--- config.mk ---
export PLATFORM = ihp-sg13g2
export DESIGN_NAME = uart_tx_flat
export DESIGN_NICKNAME = d
export VERILOG_FILES = /design/src/rtl/uart_tx_if.sv /design/src/rtl/uart_tx.sv /design/src/flat_wrapper.sv
export SDC_FILE = /design/constraint.sdc
export NUM_CORES = 1
export LEC_CHECK = 0
export ABC_AREA = 1
export BUFFER_PORTS_ARGS = -buffer_cell sg13g2_buf_4
export CORE_UTILIZATION = 53
export CTS_CLUSTER_SIZE = 8
export DETAILED_ROUTE_END_ITERATION = 8
export GPL_ROUTABILITY_DRIVEN = 1
export PLACE_DENSITY = 0.85
export SLEW_MARGIN = 30
export SYNTH_ARGS = -nofsm -noshare
export SYNTH_HDL_FRONTEND = slang
export SYNTH_SLANG_ARGS = --single-unit
--- constraint.sdc ---
create_clock -name clk -period 0.9 [get_ports clk]
set_input_delay 0.09 -clock clk [delete_from_list [all_inputs] [get_ports clk]]
set_output_delay 0.09 -clock clk [all_outputs]
set_load 0.01 [all_outputs]
--- src/rtl/uart_tx_if.sv ---
// Byte-in / serial-out handshake bundle for uart_tx.
interface uart_tx_if;
    logic [7:0] din;
    logic       tx_start;
    logic       tx_ready;
    logic       tx;
    logic       tx_busy;
    logic       tx_done;

    modport master (
        output din, tx_start,
        input  tx_ready, tx, tx_busy, tx_done
    );

    modport slave (
        input  din, tx_start,
        output tx_ready, tx, tx_busy, tx_done
    );
endinterface

--- src/rtl/uart_tx.sv ---
// 8N1/8N2 UART transmitter with a one-byte holding register in front of the shifter.
// Bit timing is 16 sub-ticks per bit, each sub-tick DIV clocks long.
module uart_tx #(
    parameter int unsigned CLOCK_SPEED = 50000000,
    parameter int unsigned BAUD_RATE   = 9600,
    parameter int unsigned STOP_BITS   = 1
) (
    input  logic     clk,
    input  logic     rst,
    uart_tx_if.slave bus
);

    localparam int unsigned   DIV       = CLOCK_SPEED / (BAUD_RATE * 16);
    localparam int unsigned   CW        = $clog2(DIV);
    localparam logic [CW-1:0] DIV_LAST  = CW'(DIV - 1);
    localparam logic [4:0]    STOP_LAST = 5'(16 * STOP_BITS - 1);

    typedef enum logic [1:0] {
        IDLE,
        START,
        DATA,
        STOP
    } state_t;

    state_t        state_q, state_d;
    logic [CW-1:0] div_cnt_q, div_cnt_d;
    logic [4:0]    tick_cnt_q, tick_cnt_d;
    logic [2:0]    idx_q, idx_d;
    logic [7:0]    shift_q, shift_d;
    logic [7:0]    hold_q, hold_d;
    logic          hold_full_q, hold_full_d;
    logic          tx_q, tx_d;
    logic          ready_q, ready_d;
    logic          done_q, done_d;

    logic tick;
    logic accept;
    logic bit_end;
    logic stop_end;

    assign tick     = (div_cnt_q == DIV_LAST);
    assign accept   = bus.tx_start && ready_q;
    assign bit_end  = tick && (tick_cnt_q == 5'd15);
    assign stop_end = tick && (tick_cnt_q == STOP_LAST);

    always_comb begin
        state_d     = state_q;
        div_cnt_d   = tick ? '0 : div_cnt_q + CW'(1);
        tick_cnt_d  = tick ? tick_cnt_q + 5'd1 : tick_cnt_q;
        idx_d       = idx_q;
        shift_d     = shift_q;
        hold_d      = hold_q;
        hold_full_d = hold_full_q;
        tx_d        = tx_q;
        done_d      = 1'b0;

        // Acceptance and the hold->shift move are mutually exclusive:
        // accept needs an empty holding register, the move needs a full one.
        if (accept) begin
            hold_d      = bus.din;
            hold_full_d = 1'b1;
        end

        case (state_q)
            IDLE: begin
                tx_d       = 1'b1;
                div_cnt_d  = '0;
                tick_cnt_d = '0;
                if (hold_full_q) begin
                    shift_d     = hold_q;
                    hold_full_d = 1'b0;
                    idx_d       = '0;
                    state_d     = START;
                    tx_d        = 1'b0;
                end
            end
            START: begin
                tx_d = 1'b0;
                if (bit_end) begin
                    tick_cnt_d = '0;
                    idx_d      = '0;
                    state_d    = DATA;
                    tx_d       = shift_q[0];
                end
            end
            DATA: begin
                tx_d = shift_q[0];
                if (bit_end) begin
                    tick_cnt_d = '0;
                    shift_d    = {1'b0, shift_q[7:1]};
                    if (idx_q == 3'd7) begin
                        state_d = STOP;
                        tx_d    = 1'b1;
                    end else begin
                        idx_d = idx_q + 3'd1;
                        tx_d  = shift_q[1];
                    end
                end
            end
            STOP: begin
                tx_d = 1'b1;
                if (stop_end) begin
                    done_d     = 1'b1;
                    tick_cnt_d = '0;
                    // Chain straight into the next frame when a byte is waiting.
                    if (hold_full_q) begin
                        shift_d     = hold_q;
                        hold_full_d = 1'b0;
                        idx_d       = '0;
                        div_cnt_d   = '0;
                        state_d     = START;
                        tx_d        = 1'b0;
                    end else begin
                        state_d = IDLE;
                    end
                end
            end
            default: begin
                state_d = IDLE;
                tx_d    = 1'b1;
            end
        endcase

        ready_d = ~hold_full_d;
    end

    always_ff @(posedge clk or negedge rst) begin
        if (!rst) begin
            state_q     <= IDLE;
            div_cnt_q   <= '0;
            tick_cnt_q  <= '0;
            idx_q       <= '0;
            shift_q     <= '0;
            hold_q      <= '0;
            hold_full_q <= 1'b0;
            tx_q        <= 1'b1;
            ready_q     <= 1'b1;
            done_q      <= 1'b0;
        end else begin
            state_q     <= state_d;
            div_cnt_q   <= div_cnt_d;
            tick_cnt_q  <= tick_cnt_d;
            idx_q       <= idx_d;
            shift_q     <= shift_d;
            hold_q      <= hold_d;
            hold_full_q <= hold_full_d;
            tx_q        <= tx_d;
            ready_q     <= ready_d;
            done_q      <= done_d;
        end
    end

    assign bus.tx       = tx_q;
    assign bus.tx_ready = ready_q;
    assign bus.tx_done  = done_q;
    assign bus.tx_busy  = (state_q != IDLE) || hold_full_q;

endmodule
--- src/flat_wrapper.sv ---
// flat-port wrapper written by rule: the top's interface ports become plain ports
module uart_tx_flat 
#(
    parameter int unsigned CLOCK_SPEED = 50000000,
    parameter int unsigned BAUD_RATE   = 9600,
    parameter int unsigned STOP_BITS   = 1
)
  (clk, rst, bus_din, bus_tx_start, bus_tx_ready, bus_tx, bus_tx_busy, bus_tx_done);
  uart_tx_if bus_i ();
  input  logic clk;
  input  logic rst;
  input wire logic [$bits(bus_i.din)-1:0] bus_din;
  input wire logic [$bits(bus_i.tx_start)-1:0] bus_tx_start;
  output wire logic [$bits(bus_i.tx_ready)-1:0] bus_tx_ready;
  output wire logic [$bits(bus_i.tx)-1:0] bus_tx;
  output wire logic [$bits(bus_i.tx_busy)-1:0] bus_tx_busy;
  output wire logic [$bits(bus_i.tx_done)-1:0] bus_tx_done;
  assign bus_i.din = bus_din;
  assign bus_i.tx_start = bus_tx_start;
  assign bus_tx_ready = bus_i.tx_ready;
  assign bus_tx = bus_i.tx;
  assign bus_tx_busy = bus_i.tx_busy;
  assign bus_tx_done = bus_i.tx_done;
  uart_tx #(.CLOCK_SPEED(CLOCK_SPEED), .BAUD_RATE(BAUD_RATE), .STOP_BITS(STOP_BITS)) u_core (.clk(clk), .rst(rst), .bus(bus_i));
endmodule
--- ihp-sg13g2_excerpts/config.mk ---
# From ihp-sg13g2/config.mk (excerpt)
# A value set with ?= is a default, which the design's own settings replace.
export DONT_USE_CELLS += \
sg13g2_lgcp_1 \
sg13g2_sighold \
sg13g2_slgcp_1 \
sg13g2_dfrbp_2
export MIN_ROUTING_LAYER    ?= Metal2
export MAX_ROUTING_LAYER    ?= Metal5
--- ihp-sg13g2_excerpts/tech.lef ---
# From ihp-sg13g2/lef/sg13g2_tech.lef (excerpt)
LAYER Metal1
  TYPE ROUTING ;
  DIRECTION HORIZONTAL ;
  PITCH 0.42 ;
  WIDTH 0.16 ;
END Metal1
LAYER Metal2
  TYPE ROUTING ;
  DIRECTION VERTICAL ;
  PITCH 0.48 ;
  WIDTH 0.20 ;
END Metal2
LAYER Metal3
  TYPE ROUTING ;
  DIRECTION HORIZONTAL ;
  PITCH 0.42 ;
  WIDTH 0.20 ;
END Metal3
LAYER Metal4
  TYPE ROUTING ;
  DIRECTION VERTICAL ;
  PITCH 0.48 ;
  WIDTH 0.20 ;
END Metal4
LAYER Metal5
  TYPE ROUTING ;
  DIRECTION HORIZONTAL ;
  PITCH 0.42 ;
  WIDTH 0.20 ;
END Metal5
# From ihp-sg13g2/lef/sg13g2_stdcell.lef (excerpt)
SITE CoreSite
  CLASS CORE ;
  SIZE 0.48 BY 3.78 ;
END CoreSite
--- ihp-sg13g2_excerpts/setRC.tcl ---
# From ihp-sg13g2/setRC.tcl (excerpt)
# Resistance in kohm and capacitance in pF, per um of wire. Final timing uses extracted values instead.
set_layer_rc -layer Metal2 -resistance 2.53519E-03 -capacitance 1.69121E-04
set_layer_rc -layer Metal3 -resistance 1.54329E-03 -capacitance 1.82832E-04
set_layer_rc -layer Metal4 -resistance 6.31424E-04 -capacitance 1.66454E-04
set_layer_rc -layer Metal5 -resistance 6.84051E-04 -capacitance 8.57431E-05
set_wire_rc -signal -resistance 2.07259E-03 -capacitance 1.73072E-04
set_wire_rc -clock -resistance 2.48603E-03 -capacitance 1.44812E-04
--- ihp-sg13g2_excerpts/cells.lib ---
/* An excerpt, not the whole library; the values are those that the flow read. It holds, for a
   selection of cell families, the type with the most total area after synthesis of the first run.
   Some cells of the worst setup path after synthesis of the first run are included. Some of that
   path's arcs have their delay table, with only the index points near the path's slews and loads.
   Further tables are examples, with their first few index points only. Everything else is left out.
   */
/* ihp-sg13g2/lib/sg13g2_stdcell_typ_1p20V_25C.lib */
library (sg13g2_stdcell_typ_1p20V_25C) {
  delay_model : table_lookup;
  capacitive_load_unit (1,pf);
  leakage_power_unit : "1pW";
  time_unit : "1ns";
  voltage_unit : "1V";
  nom_temperature : 25;
  nom_voltage : 1.2;
  operating_conditions (sg13g2_stdcell_typ_1p20V_25C) {
    process : 1;
    temperature : 25;
    voltage : 1.2;
  }
  power_lut_template (POWER_7x7ds1) {
    variable_1 : input_transition_time;
    variable_2 : total_output_net_capacitance;
  }
  lu_table_template (TIMING_DELAY_7x7ds1) {
    variable_1 : input_net_transition;
    variable_2 : total_output_net_capacitance;
  }
  power_lut_template (passive_POWER_7x1ds1) {
    variable_1 : input_transition_time;
  }
  cell (sg13g2_dfrbpq_1) {
    area : 48.9888;
    cell_leakage_power : 510.516;
    pin (Q) {
      direction : "output";
      function : "IQ";
      max_capacitance : 0.3;
      timing () {
        related_pin : "CLK";
        timing_sense : non_unate;
        timing_type : rising_edge;
        cell_rise (TIMING_DELAY_7x7ds1) {
          index_1 ("0.0186, 0.0966");
          index_2 ("0.001, 0.0234, 0.039");
          values ( \
            "0.156312, 0.221556, 0.264872", \
            "0.193883, 0.259702, 0.303134" \
          );
        }
      }
    }
    pin (CLK) {
      direction : "input";
      capacitance : 0.00276968;
      internal_power () {
        rise_power (passive_POWER_7x1ds1) {
          index_1 ("0.0186, 0.0966");
          values ( \
            "0.0110468, 0.0106605" \
          );
        }
      }
    }
    pin (D) {
      direction : "input";
      capacitance : 0.00141962;
    }
    pin (RESET_B) {
      direction : "input";
      capacitance : 0.00508666;
    }
    ff (IQ,IQN) {
      clear : "RESET_B'";
      clocked_on : "CLK";
      next_state : "D";
    }
  }
  cell (sg13g2_inv_1) {
    area : 5.4432;
    cell_leakage_power : 63.0032;
    pin (Y) {
      direction : "output";
      function : "!(A)";
      max_capacitance : 0.3;
    }
    pin (A) {
      direction : "input";
      capacitance : 0.00286745;
    }
  }
  cell (sg13g2_inv_4) {
    area : 10.8864;
    pin (Y) {
      direction : "output";
      function : "!(A)";
      max_capacitance : 1.2;
      timing () {
        related_pin : "A";
        timing_sense : negative_unate;
        timing_type : combinational;
        cell_fall (TIMING_DELAY_7x7ds1) {
          index_1 ("0.0186, 0.0966");
          index_2 ("0.001, 0.0936, 0.156");
          values ( \
            "0.0162646, 0.0721143, 0.106943", \
            "0.0319803, 0.117677, 0.155566" \
          );
        }
      }
    }
    pin (A) {
      direction : "input";
      capacitance : 0.0112211;
    }
  }
  cell (sg13g2_mux2_1) {
    area : 18.144;
    cell_leakage_power : 246.339;
    pin (X) {
      direction : "output";
      function : "(!S*A0)+(S*A1)";
      max_capacitance : 0.3;
    }
    pin (A0) {
      direction : "input";
      capacitance : 0.00278055;
    }
    pin (A1) {
      direction : "input";
      capacitance : 0.00288461;
    }
    pin (S) {
      direction : "input";
      capacitance : 0.00505031;
    }
  }
  cell (sg13g2_nand2_1) {
    area : 7.2576;
    cell_leakage_power : 81.2456;
    pin (Y) {
      direction : "output";
      function : "!(A*B)";
      max_capacitance : 0.3;
      timing () {
        related_pin : "A";
        timing_sense : negative_unate;
        timing_type : combinational;
        cell_rise (TIMING_DELAY_7x7ds1) {
          index_1 ("0.0186, 0.0966, 0.174");
          index_2 ("0.001, 0.0234, 0.039");
          values ( \
            "0.022718, 0.0868603, 0.130096", \
            "0.0437056, 0.129513, 0.174291", \
            "0.0541793, 0.163308, 0.213434" \
          );
        }
      }
      internal_power () {
        related_pin : "B";
        rise_power (POWER_7x7ds1) {
          index_1 ("0.0186, 0.0966");
          index_2 ("0.001, 0.0234");
          values ( \
            "0.00191815, 0.00206323", \
            "0.00176814, 0.00192937" \
          );
        }
      }
    }
    pin (A) {
      direction : "input";
      capacitance : 0.00288593;
    }
    pin (B) {
      direction : "input";
      capacitance : 0.00297812;
    }
  }
  cell (sg13g2_nand2_2) {
    area : 10.8864;
    pin (Y) {
      direction : "output";
      function : "!(A*B)";
      max_capacitance : 0.6;
      timing () {
        related_pin : "A";
        timing_sense : negative_unate;
        timing_type : combinational;
        cell_rise (TIMING_DELAY_7x7ds1) {
          index_1 ("0.0186, 0.0966");
          index_2 ("0.001, 0.0468");
          values ( \
            "0.0204448, 0.0866931", \
            "0.0389719, 0.129352" \
          );
        }
      }
    }
    pin (A) {
      direction : "input";
      capacitance : 0.00559162;
    }
    pin (B) {
      direction : "input";
      capacitance : 0.00571313;
    }
  }
  cell (sg13g2_nor2_1) {
    area : 7.2576;
    cell_leakage_power : 82.9235;
    pin (Y) {
      direction : "output";
      function : "!(A+B)";
      max_capacitance : 0.3;
    }
    pin (A) {
      direction : "input";
      capacitance : 0.00304068;
    }
    pin (B) {
      direction : "input";
      capacitance : 0.00291906;
    }
  }
  cell (sg13g2_nor2b_2) {
    area : 12.7008;
    pin (Y) {
      direction : "output";
      function : "!(A+!B_N)";
      max_capacitance : 0.6;
      timing () {
        related_pin : "A";
        timing_sense : negative_unate;
        timing_type : combinational;
        cell_rise (TIMING_DELAY_7x7ds1) {
          index_1 ("0.0186, 0.0966");
          index_2 ("0.001, 0.0468");
          values ( \
            "0.0307219, 0.166918", \
            "0.0513053, 0.202243" \
          );
        }
      }
    }
    pin (A) {
      direction : "input";
      capacitance : 0.00567165;
    }
    pin (B_N) {
      direction : "input";
      capacitance : 0.00268047;
    }
  }
}
[Cells and area after synthesis of the first run, for the excerpt's cell types]
Cells by type
  dfrbpq_1: count 39, total area 1910.6 um2
  nand2_1: count 41, total area 297.6 um2
  mux2_1: count 13, total area 235.9 um2
  nor2_1: count 29, total area 210.5 um2
  inv_1: count 20, total area 108.9 um2
  nand2_2: count 5, total area 54.4 um2
  nor2b_2: count 2, total area 25.4 um2
  inv_4: count 1, total area 10.9 um2
  types not in the excerpt (16): count 58, total area 553.3 um2
  total: count 208, total area 3407.4 um2

[Slew, load and delay along the worst setup path after synthesis of the first run]
OpenSTA, ideal clock, no wires.
Start of the path
  path kind: reg-to-reg
  clock arrival at the launching flip-flop: 0.0000 ns
Arcs
  dfrbpq_1: timing arc CLK -> Q, edges rise -> rise, slew at the input 0.0000 ns, output load 0.0176 pF, arc delay 0.1954 ns
  inv_4: timing arc A -> Y, edges rise -> fall, slew at the input 0.0807 ns, output load 0.0148 pF, arc delay 0.0406 ns
  nor2_1: timing arc B -> Y, edges fall -> rise, slew at the input 0.0278 ns, output load 0.0029 pF, arc delay 0.0496 ns
  nand3_1: timing arc A -> Y, edges rise -> fall, slew at the input 0.0446 ns, output load 0.0055 pF, arc delay 0.0807 ns
  nor2b_2: timing arc A -> Y, edges fall -> rise, slew at the input 0.0736 ns, output load 0.0204 pF, arc delay 0.1074 ns
  nand3_1: timing arc A -> Y, edges rise -> fall, slew at the input 0.1078 ns, output load 0.0055 pF, arc delay 0.1020 ns
  nand2_2: timing arc A -> Y, edges fall -> rise, slew at the input 0.0846 ns, output load 0.0320 pF, arc delay 0.0948 ns
  nand2_2: timing arc A -> Y, edges rise -> fall, slew at the input 0.0833 ns, output load 0.0228 pF, arc delay 0.1010 ns
  nand2_1: timing arc A -> Y, edges fall -> rise, slew at the input 0.0867 ns, output load 0.0029 pF, arc delay 0.0482 ns
  nand2_1: timing arc A -> Y, edges rise -> fall, slew at the input 0.0365 ns, output load 0.0014 pF, arc delay 0.0373 ns
End of the path
  arrival: 0.8570 ns
  required time: 0.7805 ns
  setup slack: -0.0765 ns

==> results of run 1 <==
==> kinds of logic after synthesis <==
kind of cell,after synthesis,share of synthesized area [%]
simple gates,119,29.13
buf+inv,25,4.420
mux,13,6.922
flops,39,56.07
compound gates,12,3.459
==> area by class of cell <==
class	instances	area, µm²	share of cell area [%]
sequential	39	1925	41.40
clock inverter	1	5.443	0.1171
multi-input combinational	144	1470	31.60
timing repair buffer	94	948.9	20.41
inverter	22	134.3	2.887
clock buffer	14	166.9	3.590
==> critical path, stage by stage (launching register included) <==
cell	delay, ns
dfrbpq_2	0.21
nor2_2	0.08
nand3_1	0.11
nor2b_2	0.13
nand3_1	0.14
nand2_2	0.08
nand2_2	0.16
nand2_1	0.06
nand2_1	0.05
==> final timing paths <==
kind	endpoint	cells after the start	slack, ns	from
worst min register to register	u_core.shift_q[3]	2	0.29	u_core.shift_q[3]
worst max-delay path	u_core.shift_q[4]	8	-0.24	u_core.div_cnt_q[0]
min in group asynchronous	u_core.div_cnt_q[3]	1	0.09	rst
worst min-delay path	u_core.hold_q[0]	3	0.05	bus_din[0]
worst max register to register	u_core.shift_q[4]	8	-0.24	u_core.div_cnt_q[0]
max in group asynchronous	u_core.shift_q[3]	2	0.53	rst
==> cells in the mapped netlist <==
cell | n | share of area [%]
nor4_2 | 1 | 0.64
nand2b_1 | 1 | 0.27
inv_1 | 20 | 3.2
nor2_1 | 29 | 6.2
nand2_2 | 5 | 1.6
a22oi_1 | 2 | 0.64
nor2_2 | 1 | 0.32
dfrbpq_1 | 39 | 56
and2_1 | 2 | 0.53
nor3_1 | 13 | 3.5
nor2b_2 | 2 | 0.75
nand2_1 | 41 | 8.7
buf_1 | 2 | 0.43
inv_4 | 1 | 0.32
inv_2 | 1 | 0.21
a21oi_1 | 4 | 1.1
a21oi_2 | 1 | 0.43
nor2b_1 | 3 | 0.80
buf_2 | 1 | 0.27
nand4_1 | 1 | 0.32
mux2_1 | 13 | 6.9
o21ai_1 | 5 | 1.3
nor3_2 | 1 | 0.48
nand3_1 | 19 | 5.1
==> report_power, final <==
group,internal (mW),switching (mW),total (mW)
combinational,0.148,0.0932,0.242
clock,0.432,0.409,0.842
sequential,2.47,0.0452,2.52
total,3.05,0.548,3.60
==> sequential cells by signal (all words and copies together), names as in the netlist <==
name	cells
u_core.bus.tx_ready	1
u_core.hold_q	8
u_core.state_q	2
u_core.tick_cnt_q	5
u_core.bus.tx_done	1
u_core.shift_q	8
u_core.idx_q	3
u_core.hold_full_q	1
u_core.div_cnt_q	9
u_core.bus.tx	1
==> routing by layer <==
layer	vias up	share of wire, %	global-route usage (%)
Metal5	-	0.028	0
Metal2	843	54	20.41
Metal3	94	39	10.34
Metal4	2	7.4	1.173
Metal1	918	-	-
==> what timing repair did <==
action                                  CTS  global route
resized for setup                        33            25
pin swaps                                 7            10
hold buffers                              0             0
setup buffers                            11            11
gates cloned                              0             0
endpoints found under the setup margin   31            32
==> through the flow <==
stage               worst slack (ns)  utilization [%]  total power [mW]  hold WS (ns)  TNS, ns
floorplan                   -0.05898                -             2.675        0.1870  -0.6209
global placement            -0.09276            67.83             2.769        0.2695   -1.624
detailed placement           -0.1299            67.83             2.781        0.2806   -2.110
CTS                          -0.1303            74.10             3.604       0.04749   -2.258
global route                 -0.3058            77.20             3.694       0.03535   -6.940
finish                       -0.2423            77.20             3.600       0.04951   -4.623
==> flow_summary.toml, run 1 <==
[clock_network]
cts-root-buf = "buf_4"
cts.reportedPaths.clkPinSlew_ns = 0.04
htreeDepth = 3
clk_path_buf_depth = 2
clk_latency_ns = 0.22
cts_buffers = 9
cts_tree = "built"
cts_num_sinks = 39

[timing]
relSlewSlack_pct = 91.33
hold_viol = 0
finClkSkew_ns = 0.007241
rsz0062_at_grt = "true"
finalCritPeriodShare_pct = 126.9
max_freq_ghz = 0.8755
tightest_slew_ns = 0.2175
setup_viol = 29
setup_slack_ns = -0.2423
slew_viol_final = 0
drv_fanout = 0
min_period_ns = 1.142

[hold_path]
hp-class = "primary input to flop"

[cells_and_area]
layout.nets = 321
diodes = 0
final_cell_mix = "buf_1, dfrbpq_1, nand2_1"
drive_gt1_share_pct = 30.57
area_growth_pct = 36.48
final_common_cell = "buf_1"
post-route-cell-area_mm2 = 0.004650
instances_no_fill = 314
nFillCells = 227

[die]
coreArea_mm2 = 0.006024
die_width_um = 115.2
ios = 15
fp.dieH_um = 115.2
start_util_pct = 56.57
tap-cell-count = 0
rows = 20
die-area_mm2 = 0.01327

[routing]
drcViolationCount = 0
metal4_length_um = 537
drt_first_iter_violations = 125
num_vias = 1857
viasPerCell = 5.914
wl_metal2_mm = 3.865
drt.antenna.violating_nets = 0
wl_per_cell_um = 22.97
drtPass1Iterations = 4
routed_wl_mm = 7.214
wl_metal3_mm = 2.809

[place]
placed_area_mm2 = 0.004086
place.gp.congestion = 0.4459
hpwlAfterDp_mm = 4.612
io_buffers = 14
dp_cells = 282

[grt]
antenna_found_initial = 0
grt_use_total_pct = 7.631
grt_max_degree = 9
gr-total-overflow = 0
grt_pass1_vias = 1794
grt_pass1_wl_mm = 10.84

[synth]
syn-cell-area_mm2 = 0.003407
syn_avg_cell_area_um2 = 16.38
ys_seq_elements = 39
synth_nets = 219
yosysUniqueCellTypes = 24
ys_seq_area_share_pct = 56.07
ys_warn_count = 1
syn_inst = 208

[worst_setup_path]
crit_path_end_kind = "flop"
critPathKind = "flop to flop"
crit_fanout = 8
start_kind = "flop"
cp.required_ns = 1.00
cp.arrival_ns = 1.24

[outcome]
failed_checks = "setup timing"
status = "complete, but fails checks"

[power_and_ir_drop]
power.density_mw_per_mm2 = 774.1
irDropWorstVdd_mv = 10.48
p_leak_nw = 125.8

[job]
cap_violations = 0
Note: power is estimated with default switching activity, not from simulation.
==> inputs of run 2 (changes only) <==
--- a/config.mk
+++ b/config.mk
@@ -12,6 +12,7 @@
 export DETAILED_ROUTE_END_ITERATION = 8
 export GPL_ROUTABILITY_DRIVEN = 1
 export PLACE_DENSITY = 0.85
+export RECOVER_POWER = 100
 export SLEW_MARGIN = 30
 export SYNTH_ARGS = -nofsm -noshare
 export SYNTH_HDL_FRONTEND = slang
==> run 2 against run 1 <==
  * The flow still finishes with violations (setup timing)
  * Flip-flop and latch count did not move
  * Largest cell class unchanged
  * Count of clock-buffer cells in the layout is the same
  * Wire length down 0.55%
  * Register-to-register slack about the same
  * Power is 0.33% lower
  * Final area is 0.86% lower
  * Global-route usage unchanged
  * Setup slack better by 0.00083 ns
==> flow_summary.toml, run 2 (synthesis results as in run 1) <==
[outcome]
status = "complete, but fails checks"
failed_checks = "setup timing"

[routing]
drtPass1Iterations = 4
drt.antenna.violating_nets = 0
wl_per_cell_um = 22.85
num_vias = 1825
drt_first_iter_violations = 104
drcViolationCount = 0
routed_wl_mm = 7.174
viasPerCell = 5.812

[clock_network]
cts_num_sinks = 39
cts_tree = "built"
ctsHoldBuffers = 0
cts.reportedPaths.clkPinSlew_ns = 0.04
clk_latency_ns = 0.22
cts-root-buf = "buf_4"
htreeDepth = 3
cts_buffers = 9
clk_path_buf_depth = 2

[cells_and_area]
seq_area_mm2 = 0.001925
area_growth_pct = 35.30
nFillCells = 232
post-route-cell-area_mm2 = 0.004610
diodes = 0
drive_gt1_share_pct = 28.66
largest-register = "u_core.div_cnt_q"
final_common_cell = "buf_1"
final_cell_mix = "buf_1, dfrbpq_1, nand2_1"
largest_reg_flops = 9
top_regs = "u_core.div_cnt_q x9, u_core.hold_q x8, u_core.shift_q x8"
multiInputGateArea_mm2 = 0.001470
layout.nets = 321

[worst_setup_path]
crit_fanout = 8
cp.arrival_ns = 1.24
regToRegSetupSlack_ns = -0.24
critPathKind = "flop to flop"
start_kind = "flop"
cp.required_ns = 1.00
crit_path_end_kind = "flop"

[timing]
min_period_ns = 1.141
setup_slack_ns = -0.2414
hold_viol = 0
finalCritPeriodShare_pct = 126.8
slew_viol_final = 0
fin_worst_hold_slack_ns = 0.05021
drv_fanout = 0
setup_viol = 29
rsz0062_at_grt = "true"
finClkSkew_ns = 0.008285
max_freq_ghz = 0.8761
tightest_slew_ns = 0.2183
relSlewSlack_pct = 91.29

[power_and_ir_drop]
p_leak_nw = 126.6
power_mw = 3.588
power.density_mw_per_mm2 = 778.2
irDropWorstVdd_mv = 10.17

[die]
start_util_pct = 56.57
rows = 20
tap-cell-count = 0
ios = 15
coreArea_mm2 = 0.006024
fp.dieH_um = 115.2
die_width_um = 115.2
die-area_mm2 = 0.01327

[hold_path]
hp-class = "primary input to flop"

[grt]
grt_pass1_vias = 1794
grt_use_total_pct = 7.631
gr-total-overflow = 0
grt_pass1_wl_mm = 10.84
antenna_found_initial = 0
grt_max_degree = 9

[place]
place.gp.congestion = 0.4459
pre_cts_slack_ns = -0.1299
io_buffers = 14
hpwlAfterDp_mm = 4.612
placed_area_mm2 = 0.004086

[job]
cap_violations = 0
==> run 2: cell count changes in the layout (fill, tap and decap cells not counted) <==
cell           previous run  this run
buf_1                    63        68
buf_4                    22        18
buf_2                    14        13
buf_8                     9         8
dlygate4sd2_1             0         1
==> run 2: metal layers <==
metal	up-vias	wire length [µm]	share of wire [%]	GRT usage [%]
Metal5	-	0	0	0
Metal4	0	486	6.8	1.173
Metal3	92	2783	39	10.34
Metal2	817	3904	54	20.41
Metal1	916	-	-	-
==> run 2: final timing paths <==
kind	startpoint	end	cells past startpoint
max in group asynchronous	rst	u_core.shift_q[3]	2
setup / recovery	u_core.div_cnt_q[0]	u_core.shift_q[4]	8
hold reg to reg	u_core.shift_q[3]	u_core.shift_q[3]	2
setup reg to reg	u_core.div_cnt_q[0]	u_core.shift_q[4]	8
min in group asynchronous	rst	u_core.div_cnt_q[3]	1
hold / removal	bus_din[0]	u_core.hold_q[0]	3
==> run 2: cell type report <==
type / instances / share of cell area, %
clock inverter: 1 / 0.1181
multi-input combinational: 144 / 31.88
sequential: 39 / 41.76
clock buffer: 14 / 3.621
timing repair buffer: 94 / 19.72
inverter: 22 / 2.912
==> run 2: timing repair <==
action	4_1_cts	5_1_grt
setup endpoints to repair	31	32
gates resized for setup	33	25
pin swaps	7	10
setup buffers	11	11
hold endpoints to repair	0	0
==> run 2: critical path: stages (launching register included) <==
cell      delay (ns)
dfrbpq_2        0.21
nor2_2          0.08
nand3_1         0.11
nor2b_2         0.12
nand3_1         0.14
nand2_2         0.08
nand2_2         0.16
nand2_1         0.06
nand2_1         0.05
==> run 2: metrics by stage <==
stage / instances / util, % / setup TNS (ns)
3_5_place_dp: 282 / 67.83 / -2.110
6_report: 314 / 76.54 / -4.590
5_1_grt: 314 / 76.54 / -6.995
4_1_cts: 306 / 74.10 / -2.258
2_1_floorplan: 208 / - / -0.6209
3_3_place_gp: 282 / 67.83 / -1.624
==> run 2: report_power, final <==
group	internal, mW	switching, mW
logic	0.144	0.0921
registers	2.47	0.0457
clock network	0.432	0.403
==> inputs of run 3 (changes only) <==
--- a/config.mk
+++ b/config.mk
@@ -7,12 +7,12 @@
 export LEC_CHECK = 0
 export ABC_AREA = 1
 export BUFFER_PORTS_ARGS = -buffer_cell sg13g2_buf_4
-export CORE_UTILIZATION = 53
+export CORE_UTILIZATION = 30
 export CTS_CLUSTER_SIZE = 8
 export DETAILED_ROUTE_END_ITERATION = 8
 export GPL_ROUTABILITY_DRIVEN = 1
-export PLACE_DENSITY = 0.85
-export RECOVER_POWER = 100
+export PLACE_DENSITY = 0.56
+export SETUP_SLACK_MARGIN = 0.4
 export SLEW_MARGIN = 30
 export SYNTH_ARGS = -nofsm -noshare
 export SYNTH_HDL_FRONTEND = slang
==> run 3 against run 2 <==
  * The flow still finishes with violations (setup timing)
  * Non-clock buffer count fell by 9
  * Hold slack got worse by 0.015 ns
  * Critical path depth rose by 1
  * Die area rose by 51%
  * Clock skew fell by 0.0021 ns
  * Maximum frequency rose by 9.6%
  * Global-route usage fell by 3.1 points
  * Count of clock-buffer cells in the layout rose by 1
  * Clock power rose by 4.4%
  * First-iteration DRC count rose by 21%
  * Utilization fell by 34 points
  * Via count fell by 13%
==> flow_summary.toml, run 3 (synthesis results as in run 1) <==
[place]
pre_cts_slack_ns = -0.1565
placed_area_mm2 = 0.004159
hpwlAfterDp_mm = 4.326
dp_cells = 281
io_buffers = 14
place.gp.congestion = 0.4728

[cells_and_area]
largest-register = "u_core.div_cnt_q"
instances_no_fill = 306
seq_area_mm2 = 0.001921
nFillCells = 678
largest_reg_flops = 9
drive_gt1_share_pct = 28.76
top_regs = "u_core.div_cnt_q x9, u_core.hold_q x8, u_core.shift_q x8"
final_cell_mix = "buf_1, nand2_1, dfrbpq_1"
layout.nets = 312
diodes = 0
multiInputGateArea_mm2 = 0.001448
post-route-cell-area_mm2 = 0.004601
final_common_cell = "buf_1"
area_growth_pct = 35.04

[power_and_ir_drop]
swShare_pct = 15.29
switchingPower_uw = 554.5
irDropWorstVdd_mv = 5.966
combPwrFrac_pct = 6.7
pwr-share-seq_pct = 69.2
p_clk_share_pct = 24.1
internal_power_mw = 3.072
power.density_mw_per_mm2 = 788.2
power_mw = 3.627
p_leak_nw = 412.5

[timing]
slew_viol_final = 0
finClkSkew_ns = 0.006207
hold_viol = 0
tightest_slew_ns = 0.2504
setup_slack_ns = -0.1414
max_freq_ghz = 0.9603
fin_worst_hold_slack_ns = 0.03565
finalCritPeriodShare_pct = 115.7
drv_fanout = 0
min_period_ns = 1.041
setup_viol = 26
rsz0062_at_grt = "true"
relSlewSlack_pct = 90.01

[routing]
drcViolationCount = 0
viasPerCell = 5.216
wl_per_cell_um = 19.36
wl_metal3_mm = 2.507
routed_wl_mm = 5.925
wl_metal2_mm = 3.388
num_vias = 1596
drtPass1Iterations = 4
drt_first_iter_violations = 126
drt.antenna.violating_nets = 0
metal4_length_um = 30

[grt]
grt_max_degree = 9
grt_use_total_pct = 4.538
grt_pass1_vias = 1705
grt_pass1_wl_mm = 9.993
gr-total-overflow = 0
antenna_found_initial = 0

[hold_path]
hp-class = "primary input to flop"

[die]
start_util_pct = 31.47
rows = 27
ios = 15
coreArea_mm2 = 0.01083
fp.dieH_um = 141.6
die_width_um = 141.6
die-area_mm2 = 0.02004
tap-cell-count = 0

[clock_network]
cts_tree = "built"
clk_latency_ns = 0.23
cts_buffers = 9
htreeDepth = 3
clk_path_buf_depth = 2
cts.reportedPaths.clkPinSlew_ns = 0.05
cts_num_sinks = 39
ctsHoldBuffers = 0
cts-root-buf = "buf_4"

[worst_setup_path]
crit_path_end_kind = "flop"
critPathKind = "flop to flop"
start_kind = "flop"
crit_fanout = 8
regToRegSetupSlack_ns = -0.14
cp.arrival_ns = 1.16
cp.required_ns = 1.01

[outcome]
status = "complete, but fails checks"
failed_checks = "setup timing"

[job]
cap_violations = 0
run 3: cell types whose count changed in the layout (fill, tap and decap cells not counted), moves of 2 or more:
cell,previous run,this run
dfrbpq_1,31,33
nand2_2,19,11
nand2_1,27,35
inv_2,2,5
inv_1,19,17
dfrbpq_2,8,6
buf_4,18,22
buf_1,68,56
run 3: area by class of cell:
type	instances	area share (%)
timing repair buffer	85	19.95
clock inverter	1	0.1183
sequential	39	41.76
clock buffer	15	3.785
inverter	22	2.918
multi-input combinational	144	31.47
run 3: layer usage:
layer,track usage [%],part of all wire [%],vias up
Metal1,-,-,904
Metal3,7.138,42,12
Metal2,11.44,57,680
Metal5,0,0,-
Metal4,0.06974,0.51,0
run 3: repair_timing:
action	4_1_cts	5_1_grt
gates resized for setup	20	12
pin swaps	10	6
setup buffers	8	1
endpoints found under the setup margin	43	43
run 3: final timing paths:
path | from | endpoint | depth (start not counted)
max | u_core.div_cnt_q[7] | u_core.shift_q[4] | 9
min | bus_din[0] | u_core.hold_q[0] | 3
max reg2reg | u_core.div_cnt_q[7] | u_core.shift_q[4] | 9
min reg2reg | u_core.shift_q[5] | u_core.shift_q[5] | 2
max in group asynchronous | rst | u_core.bus.tx_done | 2
min in group asynchronous | rst | u_core.hold_q[3] | 1
run 3: power groups by stage:
stage | Combinational [mW] | Sequential, mW | Clock [mW]
2_1_floorplan | 0.156 | 2.53 | 0
3_3_place_gp | 0.232 | 2.54 | 0
3_5_place_dp | 0.235 | 2.54 | 0
4_1_cts | 0.245 | 2.51 | 0.906
5_1_grt | 0.272 | 2.52 | 0.975
6_report | 0.245 | 2.51 | 0.872
run 3: critical path, stage by stage (launching register included):
cell and delay (ns):
dfrbpq_2 0.19, inv_2 0.02, nand3_1 0.08, inv_1 0.04, nor2b_2 0.14, nand3_1 0.11
nand2_2 0.08, nand2_2 0.12, nand2_1 0.06, nand2_1 0.06
run 3: through the flow:
step | util [%] | setup TNS (ns)
after floorplan | - | -0.6176
after detailed placement | 38.41 | -2.047
after global placement | 38.41 | -1.878
final | 42.50 | -2.146
after CTS | 41.70 | -2.328
after global routing | 42.50 | -5.262
